**config.mk**
```make
export PLATFORM = asap7
export DESIGN_NAME = mips_cpu_pc_sequencer_flat
export DESIGN_NICKNAME = d
export VERILOG_FILES = /design/src/rtl/mips_cpu_pkg.sv /design/src/rtl/mips_cpu_pc_sequencer_if.sv /design/src/rtl/mips_cpu_branch_target.sv /design/src/rtl/mips_cpu_pc_sequencer.sv /design/src/flat_wrapper.sv
export SDC_FILE = /design/constraint.sdc
export NUM_CORES = 1
export LEC_CHECK = 0
export BUFFER_PORTS_ARGS = -buffer_cell BUFx2_ASAP7_75t_R
export CELL_PAD_IN_SITES_DETAIL_PLACEMENT = 2
export CELL_PAD_IN_SITES_GLOBAL_PLACEMENT = 2
export CORE_ASPECT_RATIO = 0.9
export CORE_MARGIN = 1
export CORE_UTILIZATION = 38
export CORNER = TC
export DETAILED_ROUTE_END_ITERATION = 8
export PLACE_DENSITY_LB_ADDON = 0.1
export SETUP_SLACK_MARGIN = 2.0
export SLEW_MARGIN = 30
export SYNTH_ARGS = -nofsm -noshare
export SYNTH_HDL_FRONTEND = slang
export SYNTH_HIERARCHICAL = 1
export SYNTH_MINIMUM_KEEP_SIZE = 0
export SYNTH_SLANG_ARGS = --single-unit
```
**constraint.sdc**
```tcl
# times in ps, capacitances in fF
create_clock -name clk -period 665 [get_ports clk]
set_input_delay 33.25 -clock clk [delete_from_list [all_inputs] [get_ports clk]]
set_output_delay 33.25 -clock clk [all_outputs]
set_load 2 [all_outputs]
```
**src/rtl/mips_cpu_pkg.sv**
```systemverilog
// Shared types and constants for the MIPS core's program-counter sequencer.
package mips_cpu_pkg;

  typedef enum logic [1:0] {
    SEQ    = 2'd0,
    DELAY  = 2'd1,
    HALTED = 2'd2
  } pc_state_t;

  localparam logic [31:0] RESET_VECTOR_DEFAULT = 32'hBFC00000;
  localparam logic [31:0] HALT_ADDRESS         = 32'h0;
  localparam logic [31:0] INSTR_BYTES          = 32'd4;

  // Sign-extended branch immediate scaled to a byte displacement.
  function automatic logic [31:0] branch_disp(input logic [15:0] offset);
    return {{14{offset[15]}}, offset, 2'b00};
  endfunction

endpackage

```
**src/rtl/mips_cpu_pc_sequencer_if.sv**
```systemverilog
// Decode-to-sequencer bundle: redirect requests in, fetch PC and status out.
interface mips_cpu_pc_sequencer_if;

  // No valid/ready pair: redirect fields are level signals describing the
  // instruction at instr_address and are consumed only on a cycle where the
  // sequencer advances (clk_enable & ~stall & active); otherwise ignored.
  logic        branch_taken;
  logic [15:0] branch_offset;
  logic        jump;
  logic [25:0] jump_index;
  logic        jump_reg;
  logic [31:0] jump_reg_target;

  logic [31:0] instr_address;
  logic        active;
  logic        delay_slot;
  logic        addr_error;

  modport master (
    output branch_taken, branch_offset, jump, jump_index, jump_reg, jump_reg_target,
    input  instr_address, active, delay_slot, addr_error
  );

  modport slave (
    input  branch_taken, branch_offset, jump, jump_index, jump_reg, jump_reg_target,
    output instr_address, active, delay_slot, addr_error
  );

endinterface

```
**src/rtl/mips_cpu_branch_target.sv**
```systemverilog
// Redirect target computation and priority select (jump_reg > jump > branch).
// MIPS_PC_ALIGN_CHECK_EN keeps misaligned low bits so the sequencer can trap.
module mips_cpu_branch_target
  import mips_cpu_pkg::*;
(
  input  logic [31:0] pc,
  input  logic        branch_taken,
  input  logic [15:0] branch_offset,
  input  logic        jump,
  input  logic [25:0] jump_index,
  input  logic        jump_reg,
  input  logic [31:0] jump_reg_target,
  output logic [31:0] link,
  output logic        redirect,
  output logic [31:0] target
);

  logic [31:0] branch_target;
  logic [31:0] jump_target;
  logic [31:0] raw_target;

  assign link          = pc + INSTR_BYTES;
  assign branch_target = link + branch_disp(branch_offset);
  assign jump_target   = {link[31:28], jump_index, 2'b00};
  assign redirect      = branch_taken | jump | jump_reg;

  always_comb begin
    raw_target = branch_target;
    if (jump_reg) begin
      raw_target = jump_reg_target;
    end else if (jump) begin
      raw_target = jump_target;
    end
  end

`ifdef MIPS_PC_ALIGN_CHECK_EN
  assign target = raw_target;
`else
  assign target = raw_target & ~32'h3;
`endif

endmodule

```
**src/rtl/mips_cpu_pc_sequencer.sv**
```systemverilog
// Program-counter sequencer with one-instruction delay slot and halt at PC 0.
// Optional feature macro: MIPS_PC_ALIGN_CHECK_EN (trap on misaligned target).
module mips_cpu_pc_sequencer
  import mips_cpu_pkg::*;
#(
  parameter logic [31:0] RESET_VECTOR = RESET_VECTOR_DEFAULT
)(
  input  logic                    clk,
  input  logic                    reset,
  input  logic                    clk_enable,
  input  logic                    stall,
  mips_cpu_pc_sequencer_if.slave  seq_if,
  output pc_state_t               state_dbg
);

  pc_state_t   state_q, state_d;
  logic [31:0] pc_q, pc_d;
  logic [31:0] pending_q, pending_d;
  logic [31:0] link;
  logic [31:0] target;
  logic        redirect;
  logic        active;
  logic        advance;
  logic        misaligned;

  mips_cpu_branch_target u_target (
    .pc              (pc_q),
    .branch_taken    (seq_if.branch_taken),
    .branch_offset   (seq_if.branch_offset),
    .jump            (seq_if.jump),
    .jump_index      (seq_if.jump_index),
    .jump_reg        (seq_if.jump_reg),
    .jump_reg_target (seq_if.jump_reg_target),
    .link            (link),
    .redirect        (redirect),
    .target          (target)
  );

  // Decoded straight from the registers so active drops with the PC reading 0.
  assign active  = (state_q != HALTED) && (pc_q != HALT_ADDRESS);
  assign advance = clk_enable & ~stall & active;

`ifdef MIPS_PC_ALIGN_CHECK_EN
  assign misaligned = (pending_q[1:0] != 2'b00);
`else
  assign misaligned = 1'b0;
`endif

  always_comb begin
    state_d   = state_q;
    pc_d      = pc_q;
    pending_d = pending_q;
    if (advance) begin
      unique case (state_q)
        SEQ: begin
          pc_d = link;
          if (redirect) begin
            pending_d = target;
            state_d   = DELAY;
          end
        end
        DELAY: begin
          if (misaligned) begin
            state_d = HALTED;
          end else begin
            pc_d    = pending_q;
            state_d = SEQ;
          end
        end
        default: state_d = HALTED;
      endcase
      if (pc_d == HALT_ADDRESS) begin
        state_d = HALTED;
      end
    end
  end

  always_ff @(posedge clk or negedge reset) begin
    if (!reset) begin
      state_q   <= SEQ;
      pc_q      <= RESET_VECTOR;
      pending_q <= '0;
    end else begin
      state_q   <= state_d;
      pc_q      <= pc_d;
      pending_q <= pending_d;
    end
  end

`ifdef MIPS_PC_ALIGN_CHECK_EN
  logic addr_error_q;

  always_ff @(posedge clk or negedge reset) begin
    if (!reset) begin
      addr_error_q <= 1'b0;
    end else if (advance && state_q == DELAY && misaligned) begin
      addr_error_q <= 1'b1;
    end
  end

  assign seq_if.addr_error = addr_error_q;
`else
  assign seq_if.addr_error = 1'b0;
`endif

  assign seq_if.instr_address = pc_q;
  assign seq_if.active        = active;
  assign seq_if.delay_slot    = (state_q == DELAY);
  assign state_dbg            = state_q;

endmodule

```
**src/flat_wrapper.sv**
```systemverilog
// flat-port wrapper written by rule: the top's interface ports become plain ports
module mips_cpu_pc_sequencer_flat import mips_cpu_pkg::*;
#(
  parameter logic [31:0] RESET_VECTOR = RESET_VECTOR_DEFAULT
)
  (clk, reset, clk_enable, stall, state_dbg, seq_if_branch_taken, seq_if_branch_offset, seq_if_jump, seq_if_jump_index, seq_if_jump_reg, seq_if_jump_reg_target, seq_if_instr_address, seq_if_active, seq_if_delay_slot, seq_if_addr_error);
  mips_cpu_pc_sequencer_if seq_if_i ();
  input  logic clk;
  input  logic reset;
  input  logic clk_enable;
  input  logic stall;
  output pc_state_t state_dbg;
  input wire logic [$bits(seq_if_i.branch_taken)-1:0] seq_if_branch_taken;
  input wire logic [$bits(seq_if_i.branch_offset)-1:0] seq_if_branch_offset;
  input wire logic [$bits(seq_if_i.jump)-1:0] seq_if_jump;
  input wire logic [$bits(seq_if_i.jump_index)-1:0] seq_if_jump_index;
  input wire logic [$bits(seq_if_i.jump_reg)-1:0] seq_if_jump_reg;
  input wire logic [$bits(seq_if_i.jump_reg_target)-1:0] seq_if_jump_reg_target;
  output wire logic [$bits(seq_if_i.instr_address)-1:0] seq_if_instr_address;
  output wire logic [$bits(seq_if_i.active)-1:0] seq_if_active;
  output wire logic [$bits(seq_if_i.delay_slot)-1:0] seq_if_delay_slot;
  output wire logic [$bits(seq_if_i.addr_error)-1:0] seq_if_addr_error;
  assign seq_if_i.branch_taken = seq_if_branch_taken;
  assign seq_if_i.branch_offset = seq_if_branch_offset;
  assign seq_if_i.jump = seq_if_jump;
  assign seq_if_i.jump_index = seq_if_jump_index;
  assign seq_if_i.jump_reg = seq_if_jump_reg;
  assign seq_if_i.jump_reg_target = seq_if_jump_reg_target;
  assign seq_if_instr_address = seq_if_i.instr_address;
  assign seq_if_active = seq_if_i.active;
  assign seq_if_delay_slot = seq_if_i.delay_slot;
  assign seq_if_addr_error = seq_if_i.addr_error;
  mips_cpu_pc_sequencer #(.RESET_VECTOR(RESET_VECTOR)) u_core (.clk(clk), .reset(reset), .clk_enable(clk_enable), .stall(stall), .seq_if(seq_if_i), .state_dbg(state_dbg));
endmodule
```
==> out/results.txt, run 1 <==
P per Cell Area -> 1920 mW/mm2
Cells after Synth -> 879
hold path cells -> 4
Worst path max stage delay -> 72 ps
Worst Setup Path Type -> reg2reg
CORE AREA -> 283 um2
Clock transition at path regs -> 28 ps
Post-synth top cells -> AO21x1 (98), NAND2x1 (86), INVx1 (70)
vias in the first global route -> 8622
largest net degree at the start of global routing -> 66
Worst R2R Start -> u_core/seq_if.instr_address[11]$_DFFE_PN0P_
GRT overflow -> 0
Syn Std Cell Area -> 108 um2
fin crit period -> 594 ps
# IOs -> 118
post-route setup TNS -> 0 ps
hold-fix buffers at CTS -> 13
area delta synth->final -> 13.5%
share of cells above drive strength 1 -> 0.397
Resized Gates After CTS -> 0
DR WL M4 -> 178 um
Final Cycle Share -> 0.894
final layout net count -> 1127
CP arrival -> 644 ps
Root Buffer -> BUFx4
Fill cells -> 1940
vias per cell -> 7.78
Worst-Skew Late Latency -> 67 ps
reg2reg path depth -> 13
Crit Path Max Fanout -> 12
Synth top area share -> 0.231
worst path required time -> 715 ps
Critical Path Source Type -> flip-flop
hold endpoint -> u_core/pending_q[11]$_DFFE_PN0P_
HP Class -> in2reg
clock sink total -> 66
Post-synth ARST share -> 1.00
reg2reg end -> u_core/pending_q[27]$_DFFE_PN0P_
crit end category -> flip-flop
antenna diode count -> 0
die height -> 18.0 um
DRC Markers -> 0
number of DRC markers in iteration 0 -> 184
RSZ-0062 raised after global routing -> false
GRT Overall Usage -> 0.105
top cells by area, synth -> DFFASRHQNx1 (23%), AO21x1 (7.9%), XNOR2x2 (7.4%), NAND2x1 (6.9%), OA211x2 (6.2%)
maximum clock insertion buffer count -> 2
Yosys Warn Count -> 34
IO Port Bufs -> 114
dpl hpwl -> 2.34 mm
fin. max-slew vios -> 0
Setup Fix Bufs, Post-CTS -> 0
mean area per synthesized cell -> 0.123 um2
Detailed Route WL -> 3.12 mm
M2 WL -> 1.40 mm
post-route ant nets -> 0
Num CTS Buffers -> 9
Synth cell types -> 50
relative slew slack -> 0.391
result of the run -> finished clean
FP Rows -> 59
area leader, netlist -> DFFASRHQNx1
final count of hold timing violations -> 0
worst-case vdd ir drop -> 0.876 mV
standby leakage power -> 111 nW
CP max-delay cell -> DFFASRHQNx1
r2r setup slk -> 71 ps
via count -> 9094
initial core utilization -> 0.383
worst path cell trace -> INVx1, AND3x1, AND5x1, XOR2x2, XNOR2x2, OR5x1, OR5x1, AO21x1, NAND2x1, AO32x1, AND3x1, OA31x2, AO21x1
Least-Margin Pin Slew -> 195 ps
total die area -> 357 um2
TritonCTS clock tree -> done
Buf+Inv Stages, Crit Path -> 1
Hold Crit Start -> seq_if_jump_reg_target[11]
Placer Congestion -> 0.567
Crit path max-delay family -> simple AND/OR/NAND/NOR gates
most used flip-flop cell after synthesis -> DFFASRHQNx1
final setup skew -> 5.45 ps
fmax -> 1680 MHz
M3 WL -> 1.47 mm
htree depth -> 3
sequential fraction of the synthesis area -> 0.231
top-count cell post-synth -> AO21x1
first-pass GRT wire length -> 4.70 mm
Util after Layout -> 0.434
max cap viols -> 0
Pre-Repair DR Iteration Count -> 3
per-cell routed wire length -> 2.67 um
die width -> 19.8 um
Setup violations, final -> 0
flops & latches, synth -> 66
[kinds of logic (layout without fill, tap and decap cells)]
group,Yosys count,in the layout,synth area share
adders and majority gates,6,6,0.00726
and+or+nand+nor,311,311,0.275
buffers and inverters,133,239,0.0786
AOI/OAI and AO/OA,281,281,0.289
xor gates and xnor gates,79,79,0.118
DFF,66,66,0.231
other,3,69,0.00121
[state kept, by name, summed over array words and instances (netlist names)]
name                         flops
u_core/seq_if.instr_address     32
u_core/state_dbg                 2
u_core/pending_q                32
[per-layer routing]
layer,vias to the layer above,GRT usage,part of all wire
M7,-,0,0
M6,0,0,0
M5,0,0.0159,0.022
M4,80,0.0234,0.057
M3,393,0.207,0.47
M2,5258,0.267,0.45
M1,3363,-,-
[power breakdown]
| part | internal, W | leakage, nW | total, W | switching [W] |
|---|---|---|---|---|
| Clock | 0.0000360 | 2.09 | 0.0000911 | 0.0000551 |
| Sequential | 0.0000844 | 11.9 | 0.0000844 | 0 |
| Combinational | 0.0000292 | 97.2 | 0.0000608 | 0.0000315 |
[stage by stage]
stage               setup slack (ps)  instances  total power [W]  hold WS [ps]  cell area [um2]
global placement                81.8       1135         0.000146          65.5              119
global route                    56.0       1169         0.000244         0.184              123
floorplan                        110        945         0.000130          6.58              111
detailed placement              75.3       1135         0.000147          66.2              119
finish                          70.7       1169         0.000236          2.32              123
CTS                             73.8       1164         0.000237         0.223              122
[how the worst max path moves through the flow]
stage / startpoint / endpoint / slack (ps) / cells past startpoint
floorplan: u_core/seq_if.instr_address[4]$_DFFE_PN0P_ / u_core/pending_q[27]$_DFFE_PN0P_ / 110 / 15
global placement: u_core/seq_if.instr_address[11]$_DFFE_PN0P_ / u_core/pending_q[27]$_DFFE_PN0P_ / 82 / 13
detailed placement: u_core/seq_if.instr_address[5]$_DFFE_PN0P_ / u_core/pending_q[30]$_DFFE_PN0P_ / 75 / 14
CTS: u_core/seq_if.instr_address[5]$_DFFE_PN0P_ / u_core/pending_q[30]$_DFFE_PN0P_ / 74 / 14
global route: u_core/seq_if.instr_address[5]$_DFFE_PN0P_ / u_core/pending_q[30]$_DFFE_PN0P_ / 56 / 14
finish: u_core/seq_if.instr_address[11]$_DFFE_PN0P_ / u_core/pending_q[27]$_DFFE_PN0P_ / 71 / 13
[area by class of cell]
type	count	area (um2)	area share
inverters	73	3.25	0.0264
well taps	118	3.44	0.0280
repair buffers	150	11.6	0.0944
clock buffers	10	1.12	0.00913
clock inverters	6	0.787	0.00640
flip-flops and latches	66	25.0	0.203
multi-input cells	677	74.7	0.608
tie cells	69	3.02	0.0245
[cells in the final DEF, fill, tap and decap left out, types with 6 or more instances in the layout]
cell type	Yosys	layout
AND2x2	35	35
AND3x1	52	52
AND4x1	24	24
AND5x1	10	10
AO21x1	98	98
AOI21x1	55	55
BUFx2	43	130
BUFx3	5	18
BUFx4	0	9
DFFASRHQNx1	66	66
INVx1	70	70
MAJx2	6	6
NAND2x1	86	86
NAND3x1	7	7
NOR2x1	38	38
OA211x2	58	58
OA21x2	28	28
OAI21x1	9	9
OR2x2	18	18
OR3x1	12	12
OR4x1	12	12
OR5x1	7	7
TIEHIx1	1	66
XNOR2x2	50	50
XOR2x2	23	23
[tightest hold or removal path, cell delays in order]
cell and delay (ps):
BUFx2 15, INVx1 8, AOI21x1 10, AO21x1 20
Note: power is estimated with default switching activity, not from simulation.
==> run 2: changes to the inputs <==
--- a/config.mk
+++ b/config.mk
@@ -5,14 +5,16 @@
 export SDC_FILE = /design/constraint.sdc
 export NUM_CORES = 1
 export LEC_CHECK = 0
-export BUFFER_PORTS_ARGS = -buffer_cell BUFx2_ASAP7_75t_R
+export CAP_MARGIN = 20
 export CELL_PAD_IN_SITES_DETAIL_PLACEMENT = 2
 export CELL_PAD_IN_SITES_GLOBAL_PLACEMENT = 2
 export CORE_ASPECT_RATIO = 0.9
 export CORE_MARGIN = 1
-export CORE_UTILIZATION = 38
+export CORE_UTILIZATION = 42
 export CORNER = TC
 export DETAILED_ROUTE_END_ITERATION = 8
+export DONT_BUFFER_PORTS = 1
+export HOLD_SLACK_MARGIN = 12.0
 export PLACE_DENSITY_LB_ADDON = 0.1
 export SETUP_SLACK_MARGIN = 2.0
 export SLEW_MARGIN = 30
==> run 2 against run 1 <==
Compared with the run above: final area fell by 3.5%; sequential cell count stayed put; die area fell by 8.5%; clock power increased by 1%; utilization up 3.0 points; via count is 2.2% lower; cell count fell by 5.5%; sequential share of layout area increased by 0.73 points; sequential power is essentially flat; wire length is 3.8% higher; maximum frequency fell by 4.3%; power shrank 1.5%; critical path type unchanged.
==> out/results.txt, run 2 (synthesis gave the netlist of run 1 again) <==
area occupied by multi-input gates -> 74.7 um2
GRT Overall Usage -> 0.119
clock sink total -> 66
Comb power frac -> 0.242
first-pass GRT wire length -> 4.87 mm
TritonCTS clock tree -> done
fin crit period -> 621 ps
Psw -> 0.0000831 W
CORE AREA -> 256 um2
most frequent cells in the layout -> AO21x1 (98), NAND2x1 (86), BUFx2 (72)
GRT overflow -> 0
initial core utilization -> 0.424
fmax -> 1610 MHz
HP Class -> in2reg
standby leakage power -> 106 nW
Sw Share -> 0.357
Fill cells -> 1731
# IOs -> 118
final layout net count -> 1069
vias per cell -> 8.05
hold path cells -> 5
worst-case vdd ir drop -> 0.711 mV
antenna diode count -> 0
per-cell routed wire length -> 2.93 um
RSZ-0062 raised after global routing -> false
crit end category -> flip-flop
Setup Fix Bufs, Post-CTS -> 0
post-route ant nets -> 0
relative slew slack -> 0.339
Clock transition at path regs -> 29 ps
DRC Markers -> 0
result of the run -> finished clean
Inst Count DP -> 1013
Critical Path Source Type -> flip-flop
DR WL M4 -> 242 um
Num CTS Buffers -> 9
Detailed Route WL -> 3.24 mm
Util after Layout -> 0.464
final non-filler cell total -> 1105
fin. max-slew vios -> 0
commonest non-fill, non-tap cell in the layout -> AO21x1
M2 WL -> 1.34 mm
dpl hpwl -> 2.34 mm
area delta synth->final -> 9.51%
total die area -> 326 um2
worst path required time -> 715 ps
vias in the first global route -> 8652
Worst Setup Path Type -> reg2reg
number of DRC markers in iteration 0 -> 178
FF/Latch Area -> 25.0 um2
Placer Congestion -> 0.568
M3 WL -> 1.58 mm
maximum clock insertion buffer count -> 2
reg2reg path depth -> 14
CP arrival -> 671 ps
final count of hold timing violations -> 0
htree depth -> 3
P per Cell Area -> 1960 mW/mm2
sequential share of power -> 0.363
die height -> 17.2 um
Setup violations, final -> 0
Final Cycle Share -> 0.934
Worst-Skew Late Latency -> 67 ps
Crit Path Max Fanout -> 12
post-route setup TNS -> 0 ps
largest net degree at the start of global routing -> 67
via count -> 8897
die width -> 18.9 um
final setup skew -> 5.84 ps
Least-Margin Pin Slew -> 212 ps
Clock power frac -> 0.395
max cap viols -> 0
Pre-Repair DR Iteration Count -> 4
Cell Int Power -> 0.000150 W
FP Rows -> 56
IO Port Bufs -> 0
share of cells above drive strength 1 -> 0.362
Root Buffer -> BUFx4
-- run 2: changes by cell type in the layout (fill, tap and decap cells not counted) --
| cell | previous run | this run |
|---|---|---|
| BUFx6f | 0 | 2 |
| INVx4 | 0 | 1 |
| BUFx3 | 18 | 14 |
| BUFx12f | 0 | 1 |
| INVx3 | 3 | 2 |
| CKINVDCx5p33 | 1 | 0 |
| INVx6 | 1 | 2 |
| BUFx2 | 130 | 72 |
| BUFx12 | 1 | 0 |
| BUFx8 | 0 | 2 |
-- run 2: per-layer routing --
metal,vias up,part of all wire,GRT usage
M1,3246,-,-
M2,5120,0.41,0.279
M3,449,0.49,0.245
M4,82,0.075,0.0318
M5,0,0.024,0.0208
M6,0,0,0
M7,-,0,0
-- run 2: metrics by stage --
stage / cell area (um2) / worst slack, ps / hold slack (ps) / total power, W
6_report: 119 / 44.0 / 16.7 / 0.000233
3_3_place_gp: 111 / 73.6 / 13.4 / 0.000129
3_5_place_dp: 111 / 68.4 / 13.8 / 0.000130
5_1_grt: 119 / 31.4 / 15.2 / 0.000239
4_1_cts: 118 / 47.9 / 12.9 / 0.000232
2_1_floorplan: 111 / 110 / 6.58 / 0.000130
-- run 2: path summary, 6_finish.rpt --
kind                                                        startpoint                                     endpoint  slack [ps]
min in group asynchronous                                        reset  u_core/seq_if.instr_address[27]$_DFFE_PN1P_          35
max in group asynchronous                                        reset  u_core/seq_if.instr_address[26]$_DFFE_PN1P_         564
setup / recovery            u_core/seq_if.instr_address[5]$_DFFE_PN0P_             u_core/pending_q[23]$_DFFE_PN0P_          44
hold / removal                              seq_if_jump_reg_target[31]             u_core/pending_q[31]$_DFFE_PN0P_          17
setup reg to reg            u_core/seq_if.instr_address[5]$_DFFE_PN0P_             u_core/pending_q[23]$_DFFE_PN0P_          44
hold reg to reg            u_core/seq_if.instr_address[16]$_DFFE_PN0P_  u_core/seq_if.instr_address[16]$_DFFE_PN0P_          66
-- run 2: repair_timing --
item	in CTS	in global routing
hold buffers	73	1
endpoints found under the setup margin	0	0
hold endpoints to repair	94	1
-- run 2: worst max-delay path, cell delays in order, from the launching register on --
cell         delay, ps
DFFASRHQNx1         72
INVx1               39
AND5x2              56
AND3x1              74
XOR2x2              45
XNOR2x2             38
OR5x1               55
AO211x2             32
AO21x1              34
NAND2x1             26
XNOR2x2             38
OA211x2             32
AOI21x1             14
BUFx2               24
AO21x1              18
-- run 2: layout make-up --
type	count	area share
clock inverter	6	0.00504
tie	69	0.0254
multi-input combinational	677	0.630
clock buffer	10	0.00946
timing repair buffer	92	0.0649
tap	112	0.0275
inverter	73	0.0274
sequential	66	0.211
-- run 2: power groups by stage --
stage / combinational [W] / clock, W / sequential (W)
final: 0.0000564 / 0.0000920 / 0.0000844
after global routing: 0.0000593 / 0.0000950 / 0.0000844
after CTS: 0.0000558 / 0.0000919 / 0.0000844
after detailed placement: 0.0000426 / 0 / 0.0000873
after global placement: 0.0000415 / 0 / 0.0000873
after floorplan: 0.0000429 / 0 / 0.0000873
==> run 3: changes to the inputs <==
--- a/config.mk
+++ b/config.mk
@@ -15,8 +15,9 @@
 export DETAILED_ROUTE_END_ITERATION = 8
 export DONT_BUFFER_PORTS = 1
 export HOLD_SLACK_MARGIN = 12.0
-export PLACE_DENSITY_LB_ADDON = 0.1
+export PLACE_DENSITY = 0.83
 export SETUP_SLACK_MARGIN = 2.0
+export SKIP_LAST_GASP = 1
 export SLEW_MARGIN = 30
 export SYNTH_ARGS = -nofsm -noshare
 export SYNTH_HDL_FRONTEND = slang
==> run 3 against run 2 <==
Compared with the run above: hold slack worse by 0.36 ps; die area stayed put; non-clock buffer count is 3 lower; wire length is 2.4% lower; sequential share of layout area is 0.11 points higher; via count is 1.1% higher; power is 0.74% higher; cell count is 0.36% lower; clock power is 2.3% higher; largest power group unchanged.
==> out/results.txt, run 3 (synthesis gave the netlist of run 1 again) <==
result of the run -> finished clean
first-pass GRT wire length -> 4.74 mm
fin crit period -> 637 ps
area delta synth->final -> 8.94%
crit end category -> flip-flop
relative slew slack -> 0.310
fmax -> 1570 MHz
Comb power frac -> 0.238
pre-CTS setup slack -> 51.6 ps
Buf+Inv Stages, Crit Path -> 3
final setup skew -> 5.37 ps
worst path required time -> 716 ps
# IOs -> 118
most frequent cells in the layout -> AO21x1 (98), NAND2x1 (86), BUFx2 (71)
Clock transition at path regs -> 27 ps
Sw Share -> 0.330
Placer Congestion -> 0.573
sequential share of power -> 0.360
Psw -> 0.0000773 W
CP max-delay cell -> AND3x1
final layout net count -> 1066
Least-Margin Pin Slew -> 221 ps
max cap viols -> 0
Clock power frac -> 0.401
Crit Path Max Fanout -> 14
Detailed Route WL -> 3.16 mm
Pre-Repair DR Iteration Count -> 4
total die area -> 326 um2
TritonCTS clock tree -> done
GRT overflow -> 0
hold-fix buffers at CTS -> 73
Worst-Skew Late Latency -> 66 ps
commonest non-fill, non-tap cell in the layout -> AO21x1
Setup Fix Bufs, Post-CTS -> 0
final count of hold timing violations -> 0
CORE AREA -> 256 um2
clock sink total -> 66
die width -> 18.9 um
Crit path max-delay family -> simple AND/OR/NAND/NOR gates
Util after Layout -> 0.462
number of DRC markers in iteration 0 -> 198
IO Port Bufs -> 0
largest net degree at the start of global routing -> 66
Cell Int Power -> 0.000157 W
antenna diode count -> 0
DRC Markers -> 0
die height -> 17.2 um
FP Rows -> 56
via count -> 8991
CP dominant cell by count -> AO21x1
Critical Path Source Type -> flip-flop
setup ws final -> 28.1 ps
HP Class -> in2reg
M3 WL -> 1.52 mm
DR WL M4 -> 314 um
vias in the first global route -> 8461
htree depth -> 3
worst path cell trace -> INVx1, AND5x2, AND3x1, XOR2x2, XNOR2x2, OR5x1, AO211x2, AO21x1, AO21x1, AO21x1, XNOR2x2, OAI21x1, BUFx2, AO21x1, BUFx2
P per Cell Area -> 1990 mW/mm2
Final Cycle Share -> 0.958
post-route setup TNS -> 0 ps
standby leakage power -> 104 nW
Setup violations, final -> 0
share of cells above drive strength 1 -> 0.360
initial core utilization -> 0.424
Worst path max stage delay -> 78 ps
worst-case vdd ir drop -> 0.728 mV
CP arrival -> 688 ps
vias per cell -> 8.17
maximum clock insertion buffer count -> 2
post-route ant nets -> 0
per-cell routed wire length -> 2.87 um
Num CTS Buffers -> 9
RSZ-0062 raised after global routing -> false
GRT Overall Usage -> 0.116
fin. max-slew vios -> 0
dpl hpwl -> 2.24 mm
Worst Setup Path Type -> reg2reg
M2 WL -> 1.25 mm
Root Buffer -> BUFx4
## run 3: cell count changes in the layout (fill, tap and decap cells not counted)
cell | before | now
BUFx2 | 72 | 71
BUFx12f | 1 | 0
INVx2 | 2 | 3
INVx1 | 70 | 69
BUFx8 | 2 | 3
INVx6 | 2 | 0
BUFx16f | 1 | 0
INVx5 | 2 | 0
BUFx10 | 1 | 2
INVx4 | 1 | 2
## run 3: stage by stage
step | power [W] | cells | cell area (um2) | hold slack (ps)
after floorplan | 0.000130 | 945 | 111 | 6.58
after global placement | 0.000129 | 1011 | 111 | 13.6
after detailed placement | 0.000129 | 1013 | 111 | 13.8
after CTS | 0.000233 | 1101 | 118 | 15.9
after global routing | 0.000240 | 1101 | 118 | 13.1
final | 0.000234 | 1101 | 118 | 16.4
## run 3: metal layers
metal	vias up	track usage	share of wire
M2	5143	0.271	0.40
M6	0	0	0
M7	-	0	0
M1	3237	-	-
M5	0	0.0193	0.023
M3	530	0.233	0.48
M4	81	0.0388	0.099
## run 3: worst reg2reg max path: cells and delay by family (launching register included)
kind	cells	stage delay, ps
simple gates	3	209
flops	1	72
compound gates	6	149
xor+xnor	3	113
buf+inv	3	81
## run 3: power by group through the flow
stage | clock network, W | logic [W] | registers [W]
floorplan | 0 | 0.0000429 | 0.0000873
global placement | 0 | 0.0000416 | 0.0000873
detailed placement | 0 | 0.0000420 | 0.0000873
CTS | 0.0000932 | 0.0000551 | 0.0000845
global route | 0.0000972 | 0.0000584 | 0.0000844
finish | 0.0000941 | 0.0000558 | 0.0000845
## run 3: path summary, 6_finish.rpt
path,from,to,slack (ps),cells after the start
max,u_core/seq_if.instr_address[6]$_DFFE_PN0P_,u_core/pending_q[31]$_DFFE_PN0P_,28,15
min,seq_if_jump_reg,u_core/pending_q[29]$_DFFE_PN0P_,16,3
max reg2reg,u_core/seq_if.instr_address[6]$_DFFE_PN0P_,u_core/pending_q[31]$_DFFE_PN0P_,28,15
min reg2reg,u_core/seq_if.instr_address[19]$_DFFE_PN0P_,u_core/seq_if.instr_address[19]$_DFFE_PN0P_,66,1
max in group asynchronous,reset,u_core/seq_if.instr_address[31]$_DFFE_PN1P_,569,5
min in group asynchronous,reset,u_core/seq_if.instr_address[22]$_DFFE_PN1P_,34,5
## run 3: layout make-up
cell class | count | area, um2
fillers | 1741 | 137
clock buffers | 12 | 1.50
clock inverters | 3 | 0.248
tie cells | 69 | 3.02
well taps | 112 | 3.27
inverters | 73 | 3.27
flip-flops and latches | 66 | 25.0
multi-input cells | 677 | 74.7
repair buffers | 89 | 7.04
